===== src/rtl/mem_stage_if.sv =====
// rtl/mem_stage_if.sv - req/ack data memory bus between the memory stage and data memory
interface mem_stage_if #(
   parameter int ADDR_W = 16,
   parameter int DATA_W = 16
);
   logic [ADDR_W-1:0] bus_addr;
   logic [DATA_W-1:0] bus_wdata;
   logic [1:0]        bus_be;
   logic              bus_we;
   logic              bus_req;
   logic              bus_ack;
   logic [DATA_W-1:0] bus_rdata;

   modport master (
      output bus_addr, bus_wdata, bus_be, bus_we, bus_req,
      input  bus_ack, bus_rdata
   );

   modport slave (
      input  bus_addr, bus_wdata, bus_be, bus_we, bus_req,
      output bus_ack, bus_rdata
   );
endinterface


===== src/rtl/mem_stage.sv =====
// rtl/mem_stage.sv - CPU memory-access stage: byte/word loads and stores over a req/ack bus,
// odd-address words split into two little-endian byte transactions.
module mem_stage #(
   parameter int ADDR_W = 16,
   parameter int DATA_W = 16
) (
   input  logic              clk,
   input  logic              rst,
   input  logic              en,
   input  logic [15:0]       pc_in,
   input  logic [31:0]       control_signals_in,
   input  logic [15:0]       imm_in,
   input  logic [ADDR_W-1:0] addr_in,
   output logic [2:0]        rf_regC,
   input  logic [DATA_W-1:0] rf_dataC,
   mem_stage_if.master       bus,
   output logic              stall,
   output logic              valid_out,
   output logic [DATA_W-1:0] result_out,
   output logic [31:0]       control_signals_out,
   output logic [15:0]       imm_out,
   output logic [15:0]       pc_out
);
   // Control word layout: memory op bits [3:0], register select [6:4]
   localparam int RD_B   = 0;
   localparam int RD_W   = 1;
   localparam int WR_B   = 2;
   localparam int WR_W   = 3;
   localparam int REG_LO = 4;

   typedef enum logic [1:0] {IDLE, ACC1, ACC2} state_t;

   state_t            state_q, state_d;
   logic [31:0]       ctrl_q, ctrl_d;
   logic [15:0]       imm_q, imm_d, pc_q, pc_d;
   logic [ADDR_W-1:0] addr_q, addr_d;
   logic [DATA_W-1:0] data_q, data_d;
   logic [7:0]        lo_q, lo_d;
   logic              req_q, req_d, we_q, we_d, valid_q, valid_d;
   logic [1:0]        be_q, be_d;
   logic [ADDR_W-1:0] baddr_q, baddr_d;
   logic [DATA_W-1:0] wdata_q, wdata_d, result_q, result_d;
   logic [31:0]       ctrl_out_q, ctrl_out_d;
   logic [15:0]       imm_out_q, imm_out_d, pc_out_q, pc_out_d;

   logic              in_mem, in_write, in_word, cur_write, cur_word, done;
   logic [DATA_W-1:0] rd_val;

   // Writes beat reads, word beats byte
   assign in_write  = control_signals_in[WR_B] | control_signals_in[WR_W];
   assign in_word   = in_write ? control_signals_in[WR_W] : control_signals_in[RD_W];
   assign in_mem    = in_write | control_signals_in[RD_B] | control_signals_in[RD_W];
   assign cur_write = ctrl_q[WR_B] | ctrl_q[WR_W];
   assign cur_word  = cur_write ? ctrl_q[WR_W] : ctrl_q[RD_W];

   always_comb begin
      state_d    = state_q;
      ctrl_d     = ctrl_q;
      imm_d      = imm_q;
      pc_d       = pc_q;
      addr_d     = addr_q;
      data_d     = data_q;
      lo_d       = lo_q;
      req_d      = req_q;
      we_d       = we_q;
      be_d       = be_q;
      baddr_d    = baddr_q;
      wdata_d    = wdata_q;
      valid_d    = 1'b0;
      result_d   = result_q;
      ctrl_out_d = ctrl_out_q;
      imm_out_d  = imm_out_q;
      pc_out_d   = pc_out_q;
      done       = 1'b0;
      rd_val     = '0;
      case (state_q)
         IDLE: begin
            if (en && !in_mem) begin
               valid_d    = 1'b1;
               result_d   = addr_in;
               ctrl_out_d = control_signals_in;
               imm_out_d  = imm_in;
               pc_out_d   = pc_in;
            end else if (en) begin
               ctrl_d  = control_signals_in;
               imm_d   = imm_in;
               pc_d    = pc_in;
               addr_d  = addr_in;
               data_d  = rf_dataC;
               state_d = ACC1;
               req_d   = 1'b1;
               we_d    = in_write;
               baddr_d = {addr_in[ADDR_W-1:1], 1'b0};
               if (in_word && !addr_in[0]) begin
                  be_d    = 2'b11;
                  wdata_d = rf_dataC;
               end else begin
                  // Byte access, or the low byte of an odd word, which sits in the high lane
                  be_d    = addr_in[0] ? 2'b10 : 2'b01;
                  wdata_d = {rf_dataC[7:0], rf_dataC[7:0]};
               end
            end
         end
         ACC1: begin
            if (bus.bus_ack) begin
               if (cur_word && addr_q[0]) begin
                  state_d = ACC2;
                  lo_d    = bus.bus_rdata[15:8];
                  baddr_d = addr_q + ADDR_W'(1);
                  be_d    = 2'b01;
                  wdata_d = {data_q[15:8], data_q[15:8]};
               end else begin
                  done   = 1'b1;
                  rd_val = cur_word ? bus.bus_rdata
                         : {8'h00, addr_q[0] ? bus.bus_rdata[15:8] : bus.bus_rdata[7:0]};
               end
            end
         end
         ACC2: begin
            if (bus.bus_ack) begin
               done   = 1'b1;
               rd_val = {bus.bus_rdata[7:0], lo_q};
            end
         end
         default: state_d = IDLE;
      endcase
      if (done) begin
         state_d    = IDLE;
         req_d      = 1'b0;
         valid_d    = 1'b1;
         result_d   = cur_write ? addr_q : rd_val;
         ctrl_out_d = ctrl_q;
         imm_out_d  = imm_q;
         pc_out_d   = pc_q;
      end
   end

   always_ff @(posedge clk) begin
      if (rst) begin
         state_q    <= IDLE;
         ctrl_q     <= '0;
         imm_q      <= '0;
         pc_q       <= '0;
         addr_q     <= '0;
         data_q     <= '0;
         lo_q       <= '0;
         req_q      <= 1'b0;
         we_q       <= 1'b0;
         be_q       <= '0;
         baddr_q    <= '0;
         wdata_q    <= '0;
         valid_q    <= 1'b0;
         result_q   <= '0;
         ctrl_out_q <= '0;
         imm_out_q  <= '0;
         pc_out_q   <= '0;
      end else begin
         state_q    <= state_d;
         ctrl_q     <= ctrl_d;
         imm_q      <= imm_d;
         pc_q       <= pc_d;
         addr_q     <= addr_d;
         data_q     <= data_d;
         lo_q       <= lo_d;
         req_q      <= req_d;
         we_q       <= we_d;
         be_q       <= be_d;
         baddr_q    <= baddr_d;
         wdata_q    <= wdata_d;
         valid_q    <= valid_d;
         result_q   <= result_d;
         ctrl_out_q <= ctrl_out_d;
         imm_out_q  <= imm_out_d;
         pc_out_q   <= pc_out_d;
      end
   end

   assign rf_regC             = (state_q == IDLE) ? control_signals_in[REG_LO +: 3] : ctrl_q[REG_LO +: 3];
   assign stall               = (state_q != IDLE);
   assign bus.bus_addr        = baddr_q;
   assign bus.bus_wdata       = wdata_q;
   assign bus.bus_be          = be_q;
   assign bus.bus_we          = we_q;
   assign bus.bus_req         = req_q;
   assign valid_out           = valid_q;
   assign result_out          = result_q;
   assign control_signals_out = ctrl_out_q;
   assign imm_out             = imm_out_q;
   assign pc_out              = pc_out_q;
endmodule

===== src/flat_wrapper.sv =====
// flat-port wrapper written by rule: the top's interface ports become plain ports
module mem_stage_flat 
#(
   parameter int ADDR_W = 16,
   parameter int DATA_W = 16
)
  (clk, rst, en, pc_in, control_signals_in, imm_in, addr_in, rf_regC, rf_dataC, stall, valid_out, result_out, control_signals_out, imm_out, pc_out, bus_bus_addr, bus_bus_wdata, bus_bus_be, bus_bus_we, bus_bus_req, bus_bus_ack, bus_bus_rdata);
  mem_stage_if #(.ADDR_W(ADDR_W), .DATA_W(DATA_W)) bus_i ();
  input  logic clk;
  input  logic rst;
  input  logic en;
  input  logic [15:0] pc_in;
  input  logic [31:0] control_signals_in;
  input  logic [15:0] imm_in;
  input  logic [ADDR_W-1:0] addr_in;
  output logic [2:0] rf_regC;
  input  logic [DATA_W-1:0] rf_dataC;
  output logic stall;
  output logic valid_out;
  output logic [DATA_W-1:0] result_out;
  output logic [31:0] control_signals_out;
  output logic [15:0] imm_out;
  output logic [15:0] pc_out;
  output wire logic [$bits(bus_i.bus_addr)-1:0] bus_bus_addr;
  output wire logic [$bits(bus_i.bus_wdata)-1:0] bus_bus_wdata;
  output wire logic [$bits(bus_i.bus_be)-1:0] bus_bus_be;
  output wire logic [$bits(bus_i.bus_we)-1:0] bus_bus_we;
  output wire logic [$bits(bus_i.bus_req)-1:0] bus_bus_req;
  input wire logic [$bits(bus_i.bus_ack)-1:0] bus_bus_ack;
  input wire logic [$bits(bus_i.bus_rdata)-1:0] bus_bus_rdata;
  assign bus_bus_addr = bus_i.bus_addr;
  assign bus_bus_wdata = bus_i.bus_wdata;
  assign bus_bus_be = bus_i.bus_be;
  assign bus_bus_we = bus_i.bus_we;
  assign bus_bus_req = bus_i.bus_req;
  assign bus_i.bus_ack = bus_bus_ack;
  assign bus_i.bus_rdata = bus_bus_rdata;
  mem_stage #(.ADDR_W(ADDR_W), .DATA_W(DATA_W)) u_core (.clk(clk), .rst(rst), .en(en), .pc_in(pc_in), .control_signals_in(control_signals_in), .imm_in(imm_in), .addr_in(addr_in), .rf_regC(rf_regC), .rf_dataC(rf_dataC), .bus(bus_i), .stall(stall), .valid_out(valid_out), .result_out(result_out), .control_signals_out(control_signals_out), .imm_out(imm_out), .pc_out(pc_out));
endmodule

===== config.mk =====
export PLATFORM = asap7
export DESIGN_NAME = mem_stage_flat
export DESIGN_NICKNAME = d
export VERILOG_FILES = /design/src/rtl/mem_stage_if.sv /design/src/rtl/mem_stage.sv /design/src/flat_wrapper.sv
export SDC_FILE = /design/constraint.sdc
export NUM_CORES = 1
export LEC_CHECK = 0
export ABC_AREA = 1
export BUFFER_PORTS_ARGS = -buffer_cell BUFx2_ASAP7_75t_R
export CORE_MARGIN = 1
export CORE_UTILIZATION = 45
export CORNER = TC
export CTS_CLUSTER_DIAMETER = 30
export DETAILED_ROUTE_END_ITERATION = 16
export PLACE_DENSITY = 0.75
export SLEW_MARGIN = 10
export SYNTH_ARGS = -nofsm -noshare
export SYNTH_HDL_FRONTEND = slang
export SYNTH_SLANG_ARGS = --single-unit
export TNS_END_PERCENT = 30

===== constraint.sdc =====
# times in ps, capacitances in fF
create_clock -name clk -period 620 [get_ports clk]
set_input_delay 124 -clock clk [delete_from_list [all_inputs] [get_ports clk]]
set_output_delay 124 -clock clk [all_outputs]
set_load 0.5 [all_outputs]

==> results of run 1 <==
-- where the power goes --
part | internal, mW | switching, mW | total (mW)
sequential | 0.460 | 0.0170 | 0.477
clock | 0.195 | 0.149 | 0.344
combinational | 0.103 | 0.134 | 0.237
total | 0.758 | 0.300 | 1.06
-- worst max path at each step --
stage / depth (start not counted) / endpoint
final: 8 / u_core.imm_out[12]
after global routing: 8 / u_core.pc_out[7]
after CTS: 8 / u_core.pc_out[10]
after detailed placement: 8 / u_core.control_signals_out[8]
after global placement: 8 / u_core.control_signals_out[7]
after floorplan: 8 / u_core.ctrl_q[1]
-- kinds of logic (layout without fill, tap and decap cells) --
family | count (synthesis) | count (layout) | share of synthesized area [%]
compound gates | 524 | 524 | 37.30
xor+xnor | 1 | 1 | 0.1024
simple gates | 205 | 205 | 11.79
flops | 215 | 215 | 40.02
buf+inv | 319 | 533 | 10.78
-- worst max-delay path, delay by kind of cell, from the launching register on --
family | cells | cell delay [ps]
and+or+nand+nor | 4 | 184
DFF | 1 | 91
AOI/OAI and AO/OA | 1 | 13
buffers and inverters | 3 | 127
-- layout make-up --
cell class	instances	area (um2)
fill	1778	162.2
multi-input combinational	730	77.07
sequential	215	62.69
timing repair buffer	252	18.98
inverter	233	10.41
clock buffer	47	6.663
tap	136	3.966
clock inverter	1	0.07290
-- placed cells by master (no fill, tap or decap), types with 2 or more instances in the layout --
master / netlist / routed
BUFx6f: 1 / 6
NAND2x1: 130 / 130
BUFx2: 73 / 243
OAI22x1: 2 / 2
AOI22x1: 64 / 64
DFFHQNx1: 215 / 215
BUFx10: 0 / 2
NAND2x2: 2 / 2
AO21x1: 72 / 72
BUFx4f: 2 / 10
BUFx8: 0 / 24
OAI21x1: 32 / 32
OA211x2: 18 / 18
OR3x1: 2 / 2
NAND3x1: 3 / 3
BUFx4: 0 / 4
AND3x1: 7 / 7
INVx3: 0 / 5
NOR2x1: 36 / 36
INVx1: 227 / 224
INVx2: 5 / 4
AND2x2: 22 / 22
BUFx3: 10 / 10
AOI21x1: 154 / 154
OA21x2: 180 / 180
NOR3x1: 2 / 2
-- through the flow --
stage,instances,util (%)
3_5_place_dp,1566,50.61
4_1_cts,1614,52.58
3_3_place_gp,1566,50.61
2_1_floorplan,1264,-
6_report,1614,52.58
5_1_grt,1614,52.58
-- per-layer routing --
layer | wire, um | vias to the layer above
M3 | 1611 | 722
M5 | 162 | 0
M4 | 405 | 161
M1 | - | 4504
M6 | 0 | 0
M7 | 0 | -
M2 | 1460 | 6248
==> results_dict.tcl, run 1 <==
set metrics [dict create \
    avgSynthCellArea_um2 0.1239 \
    cp.arrival_ps 553 \
    synth_area_leaders "DFFHQNx1 40%, OA21x2 12%, AOI21x1 11%, NAND2x1 7.3%, INVx1 6.3%" \
    dieArea_um2 426.7 \
    track_usage_pct 10.04 \
    r2r_end "u_core.imm_out[12]" \
    clk_pin_slew_ps 17 \
    wl_per_cell_um 2.255 \
    drt-initial-drc-count 235 \
    grtUsagem3_pct 18.68 \
    fp-row-count 68 \
    clock.fmax_mhz 2145 \
    placed_cell_area_um2 173.1 \
    cap_viol_max_count 0 \
    reg2reg_depth 8 \
    total_power_mw 1.058 \
    firstDrtPassIters 4 \
    slew_headroom_pct 22.63 \
    whs_ps 47.92 \
    io_pins 237 \
    synth-seq-cells 215 \
    layout-drive-gt1-share_pct 36.13 \
    hp-start "imm_in[3]" \
    synth_commonest_cells "227 x INVx1, 215 x DFFHQNx1, 180 x OA21x2" \
    ir_worst_vdd_uv 1455 \
    core_area_um2 342.0 \
    ctsResizeCount 0 \
    cp_slowest_cell "DFFHQNx1" \
    htree_levels 1 \
    route.final.wire_length_um 3639 \
    via_count 11640 \
    overflow 0 \
    ant_nets 0 \
    portBuffers 236 \
    r2r-start "u_core.state_q[0]" \
    fin_skew_ps 6.975 \
    endpoint_kind "register" \
    yosysSeqAreaShare_pct 40.02 \
    synth_area_um2 156.6 \
    place_ws_ps 152.0 \
    dieWidth_um 20.66 \
    grt_util_m4_pct 3.240 \
    grt_max_degree 82 \
    slew_viol_final 0 \
    path_cells "AND2x2 -> INVx2 -> OR3x1 -> NAND2x2 -> INVx4 -> BUFx3 -> NAND2x1 -> AOI21x1" \
    ys_async_sr_fraction_pct 0 \
    clock_tree.buffer_depth 3 \
    setup_viol 0 \
    crit_start "u_core.state_q[0]" \
    cts_buffers 26 \
    rrSetupSlack_ps 154 \
    cp_max_fo 47 \
    dpl.hpwl_um 2542 \
    synth.distinct_cells 27 \
    grt_pass1_wl_um 5607 \
    root_buffer "BUFx4" \
    area_delta_synth_final_pct 14.82 \
    synthMostInstantiatedCell "INVx1" \
    setup_tns_ps 0 \
    via_per_inst 7.209 \
    gp_congestion 0.5812 \
    cts.sinks 215 \
    hold_viol 0 \
    total_leakage_power_nw 160.2 \
    ys.flop_type "DFFHQNx1" \
    m2_usage_pct 24.39 \
    whs_endpoint "u_core.imm_out[3]" \
    fin_crit_ps 466.1 \
    final_cell_area_um2 179.9 \
    fin_nets 1574 \
    critical_path_class "register to register" \
    yosysTopAreaCell "DFFHQNx1" \
    worst_pin_slew_ps 247.6 \
    cts_tree "done" \
    period_share_pct 75.18 \
    route.detailed.drc 0 \
    cp_data_required_time_ps 707 \
    fin_ws_ps 153.9 \
    cts-hold-fix-buffers 0 \
    worstHoldPathCells 3 \
    die_h_um 20.66 \
    hp-class "primary input to register" \
    start_util_pct 45.80 \
    rsz0062_at_grt "false" \
    n_antenna_cell 0 \
    cp-start-kind "register" \
    critPathMaxStageDelay_ps 91 \
    grt_pass1_vias 10790 \
    p_per_area_nw_per_um2 5882 \
    postCtsSetupRepairBufs 0 \
    syn_inst 1264 \
    clock_latency_ps 98 \
    yosys_warnings 1 \
    synth.net_count 1380 \
    status "completed" \
    netlist.area_leader.share_pct 40.02 \
    gr-max-usage-layer "M2" \
]
Note: power is estimated with default switching activity, not from simulation.
==> inputs of run 2 (changes only) <==
==> constraint.sdc (replaced) <==
# times in ps, capacitances in fF
create_clock -name clk -period 473 [get_ports clk]
set_input_delay 94.6 -clock clk [delete_from_list [all_inputs] [get_ports clk]]
set_output_delay 94.6 -clock clk [all_outputs]
set_load 0.5 [all_outputs]
==> run 2 against run 1 <==
Against the previous run:
- critical endpoint is now u_core.pc_out[7]
- sequential share of layout area fell by 0.12 points
- worst setup slack got worse by 110 ps
- critical path depth did not move
- combinational power rose by 32%
- largest power group unchanged
- clock power rose by 29%
- sequential power rose by 31%
- largest cell class unchanged
- count of clock-buffer cells in the layout fell by 2
- die area did not move
==> results_dict.tcl, run 2 (synthesis gave the netlist of run 1 again) <==
set metrics [dict create \
    hp-start "pc_in[8]" \
    core_area_um2 342.0 \
    overflow 0 \
    setup_tns_ps 0 \
    wl_m2_um 1455 \
    worstHoldPathCells 3 \
    place_ws_ps 50.54 \
    cts-hold-fix-buffers 0 \
    grt_pass1_wl_um 5678 \
    endpoint_kind "register" \
    area_delta_synth_final_pct 15.20 \
    p_int_mw 0.9901 \
    grt_pass1_vias 11030 \
    cts.sinks 215 \
    status "completed" \
    power_frac_seq_pct 45.2 \
    cap_viol_max_count 0 \
    rsz0062_at_grt "false" \
    fillers 1810 \
    route.detailed.drc 0 \
    cts_buffers 27 \
    whs_endpoint "u_core.pc_out[8]" \
    gp_congestion 0.5828 \
    start_util_pct 45.80 \
    htree_levels 1 \
    total_leakage_power_nw 161.4 \
    rrSetupSlack_ps 47 \
    clock_tree.buffer_depth 3 \
    p_per_area_nw_per_um2 7669 \
    via_per_inst 7.200 \
    grt_max_degree 82 \
    hp-class "primary input to register" \
    clkPwrFrac_pct 32.1 \
    cp-start-kind "register" \
    critical_path_class "register to register" \
    final_cell_mix "242 x BUFx2, 224 x INVx1, 215 x DFFHQNx1" \
    slew_viol_final 0 \
    hold_viol 0 \
    period_share_pct 90.06 \
    switching_share_pct 28.44 \
    path_delay_family "simple AND/OR/NAND/NOR gates" \
    drt-initial-drc-count 190 \
    dieArea_um2 426.7 \
    cts_tree "done" \
    wl_m4_um 413 \
    fin_skew_ps 7.755 \
    reg2reg_depth 8 \
    io_pins 237 \
    cp.arrival_ps 512 \
    path_cells "AND2x2 -> INVx2 -> OR3x1 -> NAND2x2 -> INVx4 -> BUFx6f -> NAND2x1 -> AOI21x1" \
    r2r-start "u_core.state_q[0]" \
    fin_crit_ps 426.0 \
    clk_pin_slew_ps 16 \
    clock_latency_ps 98 \
    fin_nets 1581 \
    cp_slowest_cell "DFFHQNx1" \
    track_usage_pct 10.16 \
    cp_max_fo 29 \
    ant_nets 0 \
    route.final.wire_length_um 3664 \
    dpl.hpwl_um 2586 \
    die_h_um 20.66 \
    r2r_end "u_core.pc_out[7]" \
    layout-drive-gt1-share_pct 36.30 \
    via_count 11650 \
    p_sw_mw 0.3936 \
    m3_length_um 1632 \
    portBuffers 236 \
    n_antenna_cell 0 \
    final_common_cell "BUFx2" \
    clock.fmax_mhz 2347 \
    root_buffer "BUFx4" \
    firstDrtPassIters 3 \
    fin_ws_ps 47.01 \
    fp-row-count 68 \
    critPathMaxStageDelay_ps 87 \
    slew_headroom_pct 14.94 \
    setup_viol 0 \
    ir_worst_vdd_uv 1913 \
    postCtsSetupRepairBufs 0 \
    p_comb_share_pct 22.7 \
    crit_buf_inv 3 \
    wl_per_cell_um 2.265 \
    ctsResizeCount 0 \
    cp_data_required_time_ps 559 \
    worst_pin_slew_ps 272.2 \
    dieWidth_um 20.66 \
]
## run 2: cell types whose count changed in the layout (fill, tap and decap cells not counted)
cell | before | now
INVx5 | 0 | 1
BUFx3 | 10 | 12
BUFx4f | 10 | 9
BUFx6f | 6 | 10
BUFx2 | 243 | 242
INVx3 | 5 | 4
## run 2: metal layers
layer,global-route usage (%),part of all wire (%),up-vias
M7,0,0,-
M6,0,0,0
M5,2.875,4.4,0
M4,3.132,11,171
M3,18.79,45,727
M2,25.06,40,6237
M1,-,-,4515
## run 2: worst register-to-register path, stage by stage, from the launching register on
cell	delay, ps
DFFHQNx1	87
AND2x2	40
INVx2	14
OR3x1	74
NAND2x2	53
INVx4	45
BUFx6f	56
NAND2x1	33
AOI21x1	14
## run 2: worst max-delay path by stage
stage                                      from  depth (start not counted)  slack [ps]                  to
after floorplan           control_signals_in[1]                          8         149    u_core.ctrl_q[1]
after global placement    control_signals_in[1]                          9          53  u_core.imm_out[10]
after detailed placement  control_signals_in[1]                          9          51    u_core.pc_out[4]
after CTS                     u_core.state_q[0]                          8          51    u_core.pc_out[7]
after global routing          u_core.state_q[0]                          8          35    u_core.pc_out[4]
final                         u_core.state_q[0]                          8          47    u_core.pc_out[7]
## run 2: layout make-up
cell class | count | area [um2] | share of cell area [%]
sequential | 215 | 62.69 | 34.74
clock inverter | 1 | 0.1021 | 0.05656
timing repair buffer | 258 | 19.74 | 10.94
clock buffer | 45 | 6.474 | 3.587
multi-input combinational | 730 | 77.07 | 42.71
tap | 136 | 3.966 | 2.198
inverter | 233 | 10.41 | 5.769
## run 2: power by group through the flow
stage / Combinational [mW] / Clock (mW) / Sequential [mW]
finish: 0.314 / 0.445 / 0.625
global route: 0.330 / 0.466 / 0.627
CTS: 0.315 / 0.448 / 0.625
detailed placement: 0.314 / 0 / 0.642
global placement: 0.312 / 0 / 0.642
floorplan: 0.243 / 0 / 0.638
## run 2: metrics by stage
stage,utilization (%),hold WS (ps),total power [mW],cells,area [um2]
after floorplan,-,51.38,0.8805,1264,156.6
after global placement,50.84,53.11,0.9535,1572,173.9
after detailed placement,50.84,53.27,0.9558,1572,173.9
after CTS,52.76,14.90,1.388,1618,180.5
after global routing,52.76,11.26,1.423,1618,180.5
final,52.76,18.26,1.384,1618,180.5
==> inputs of run 3 (changes only) <==
==> constraint.sdc (replaced) <==
# times in ps, capacitances in fF
create_clock -name clk -period 445 [get_ports clk]
set_input_delay 89 -clock clk [delete_from_list [all_inputs] [get_ports clk]]
set_output_delay 89 -clock clk [all_outputs]
set_load 0.5 [all_outputs]
==> run 3 against run 2 <==
Against the previous run:
- worst hold slack got worse by 7.2 ps
- wire length increased by 0.25%
- count of clock-buffer cells in the layout did not move
- non-clock buffer count grew 1
- first-iteration DRC count rose by 29%
- critical path type unchanged
- highest routed layer unchanged
==> results_dict.tcl, run 3 (synthesis gave the netlist of run 1 again) <==
set metrics [dict create \
    status "completed" \
    layout-drive-gt1-share_pct 36.35 \
    critPathMaxStageDelay_ps 77 \
    hp-class "primary input to register" \
    setup_tns_ps 0 \
    hp-start "imm_in[2]" \
    critical_path_class "register to register" \
    final_common_cell "BUFx2" \
    gp_congestion 0.5861 \
    ant_nets 0 \
    route.detailed.drc 0 \
    r2r-start "u_core.state_q[1]" \
    drt-initial-drc-count 245 \
    dpl.hpwl_um 2553 \
    worst_pin_slew_ps 190.8 \
    path_delay_family "buffers and inverters" \
    worstHoldPathCells 3 \
    n_antenna_cell 0 \
    m3_length_um 1646 \
    root_buffer "BUFx4" \
    crit_buf_inv 4 \
    total_leakage_power_nw 162.6 \
    wl_m2_um 1416 \
    clock_latency_ps 100 \
    whs_ps 11.10 \
    p_per_area_nw_per_um2 8301 \
    whs_endpoint "u_core.imm_out[2]" \
    grt_pass1_wl_um 5658 \
    clock_tree.buffer_depth 3 \
    cp.arrival_ps 490 \
    rsz0062_at_grt "false" \
    power_frac_seq_pct 44.2 \
    cp_data_required_time_ps 525 \
    die_h_um 20.66 \
    core_area_um2 342.0 \
    cts.sinks 215 \
    wl_per_cell_um 2.269 \
    rrSetupSlack_ps 36 \
    endpoint_kind "register" \
    area_delta_synth_final_pct 15.63 \
    p_int_mw 1.080 \
    switching_share_pct 28.14 \
    overflow 0 \
    htree_levels 1 \
    slew_headroom_pct 40.39 \
    path_cells "INVx2 -> NOR2x2 -> NAND2x2 -> INVx2 -> AOI21x1 -> NAND2x2 -> INVx4 -> BUFx6f -> NAND2x1 -> AOI21x1" \
    grt_pass1_vias 10960 \
    slew_viol_final 0 \
    cts_tree "done" \
    via_count 11730 \
    track_usage_pct 10.13 \
    wl_m4_um 420 \
    fin_crit_ps 409.5 \
    p_comb_share_pct 22.2 \
    ir_worst_vdd_uv 2201 \
    final_cell_mix "242 x BUFx2, 224 x INVx1, 215 x DFFHQNx1" \
    cts_buffers 27 \
    setup_viol 0 \
    clock.fmax_mhz 2442 \
    p_sw_mw 0.4231 \
    postCtsSetupRepairBufs 0 \
    grt_max_degree 82 \
    crit_start "u_core.state_q[1]" \
    period_share_pct 92.01 \
    fin_cells 1619 \
    portBuffers 236 \
    final_cell_area_um2 181.1 \
    dieArea_um2 426.7 \
    via_per_inst 7.243 \
    dp_cells 1573 \
    cp_slowest_cell "DFFHQNx1" \
    dieWidth_um 20.66 \
    fin_nets 1582 \
    r2r_end "u_core.imm_out[9]" \
    firstDrtPassIters 4 \
    fin_skew_ps 7.225 \
    start_util_pct 45.80 \
    hold_viol 0 \
    fp-row-count 68 \
    cp-start-kind "register" \
    cp_max_fo 44 \
    clkPwrFrac_pct 33.6 \
    reg2reg_depth 10 \
    cts-hold-fix-buffers 0 \
    route.final.wire_length_um 3673 \
    io_pins 237 \
    cap_viol_max_count 0 \
    ctsResizeCount 0 \
    clk_pin_slew_ps 15 \
    placed_cell_area_um2 174.1 \
]
run 3: changes by cell type in the layout (fill, tap and decap cells not counted), sizes merged:
cell	before	now
BUF	303	304
run 3: metal layers:
layer,vias up,part of all wire (%),global-route usage (%)
M4,171,11,3.431
M3,734,45,19.02
M1,4517,-,-
M6,0,0,0
M7,-,0,0
M2,6305,39,23.96
M5,0,5.2,3.291
run 3: layout make-up:
cell class                 instances  area, um2
fill                            1853      160.9
multi-input combinational        730      77.07
sequential                       215      62.69
timing repair buffer             259      19.95
inverter                         233      10.41
clock buffer                      45      6.969
tap                              136      3.966
clock inverter                     1    0.07290
run 3: power groups by stage:
stage | Clock (mW) | Combinational, mW | Sequential, mW
after global placement | 0 | 0.331 | 0.682
after detailed placement | 0 | 0.333 | 0.683
after CTS | 0.509 | 0.335 | 0.665
after floorplan | 0 | 0.258 | 0.678
final | 0.506 | 0.334 | 0.664
after global routing | 0.530 | 0.351 | 0.666
run 3: stage by stage:
| stage | setup slack (ps) | power [mW] | util (%) |
|---|---|---|---|
| finish | 35.54 | 1.504 | 52.95 |
| global placement | 61.14 | 1.014 | 50.90 |
| detailed placement | 50.67 | 1.016 | 50.90 |
| CTS | 44.99 | 1.508 | 52.95 |
| global route | 22.18 | 1.546 | 52.95 |
| floorplan | 126.0 | 0.9359 | - |
run 3: worst max path at each step:
stage,cells past startpoint,slack [ps],to
final,10,36,u_core.imm_out[9]
after global routing,10,22,u_core.imm_out[8]
after CTS,10,45,u_core.control_signals_out[4]
after detailed placement,10,51,u_core.control_signals_out[24]
after global placement,10,61,u_core.control_signals_out[21]
after floorplan,12,126,u_core.control_signals_out[10]
run 3: worst register-to-register path, stage delays in order, from the launching register on:
cell and delay (ps):
DFFHQNx1 77, INVx2 28, NOR2x2 18, NAND2x2 30
INVx2 24, AOI21x1 27, NAND2x2 25, INVx4 57
BUFx6f 67, NAND2x1 24, AOI21x1 13
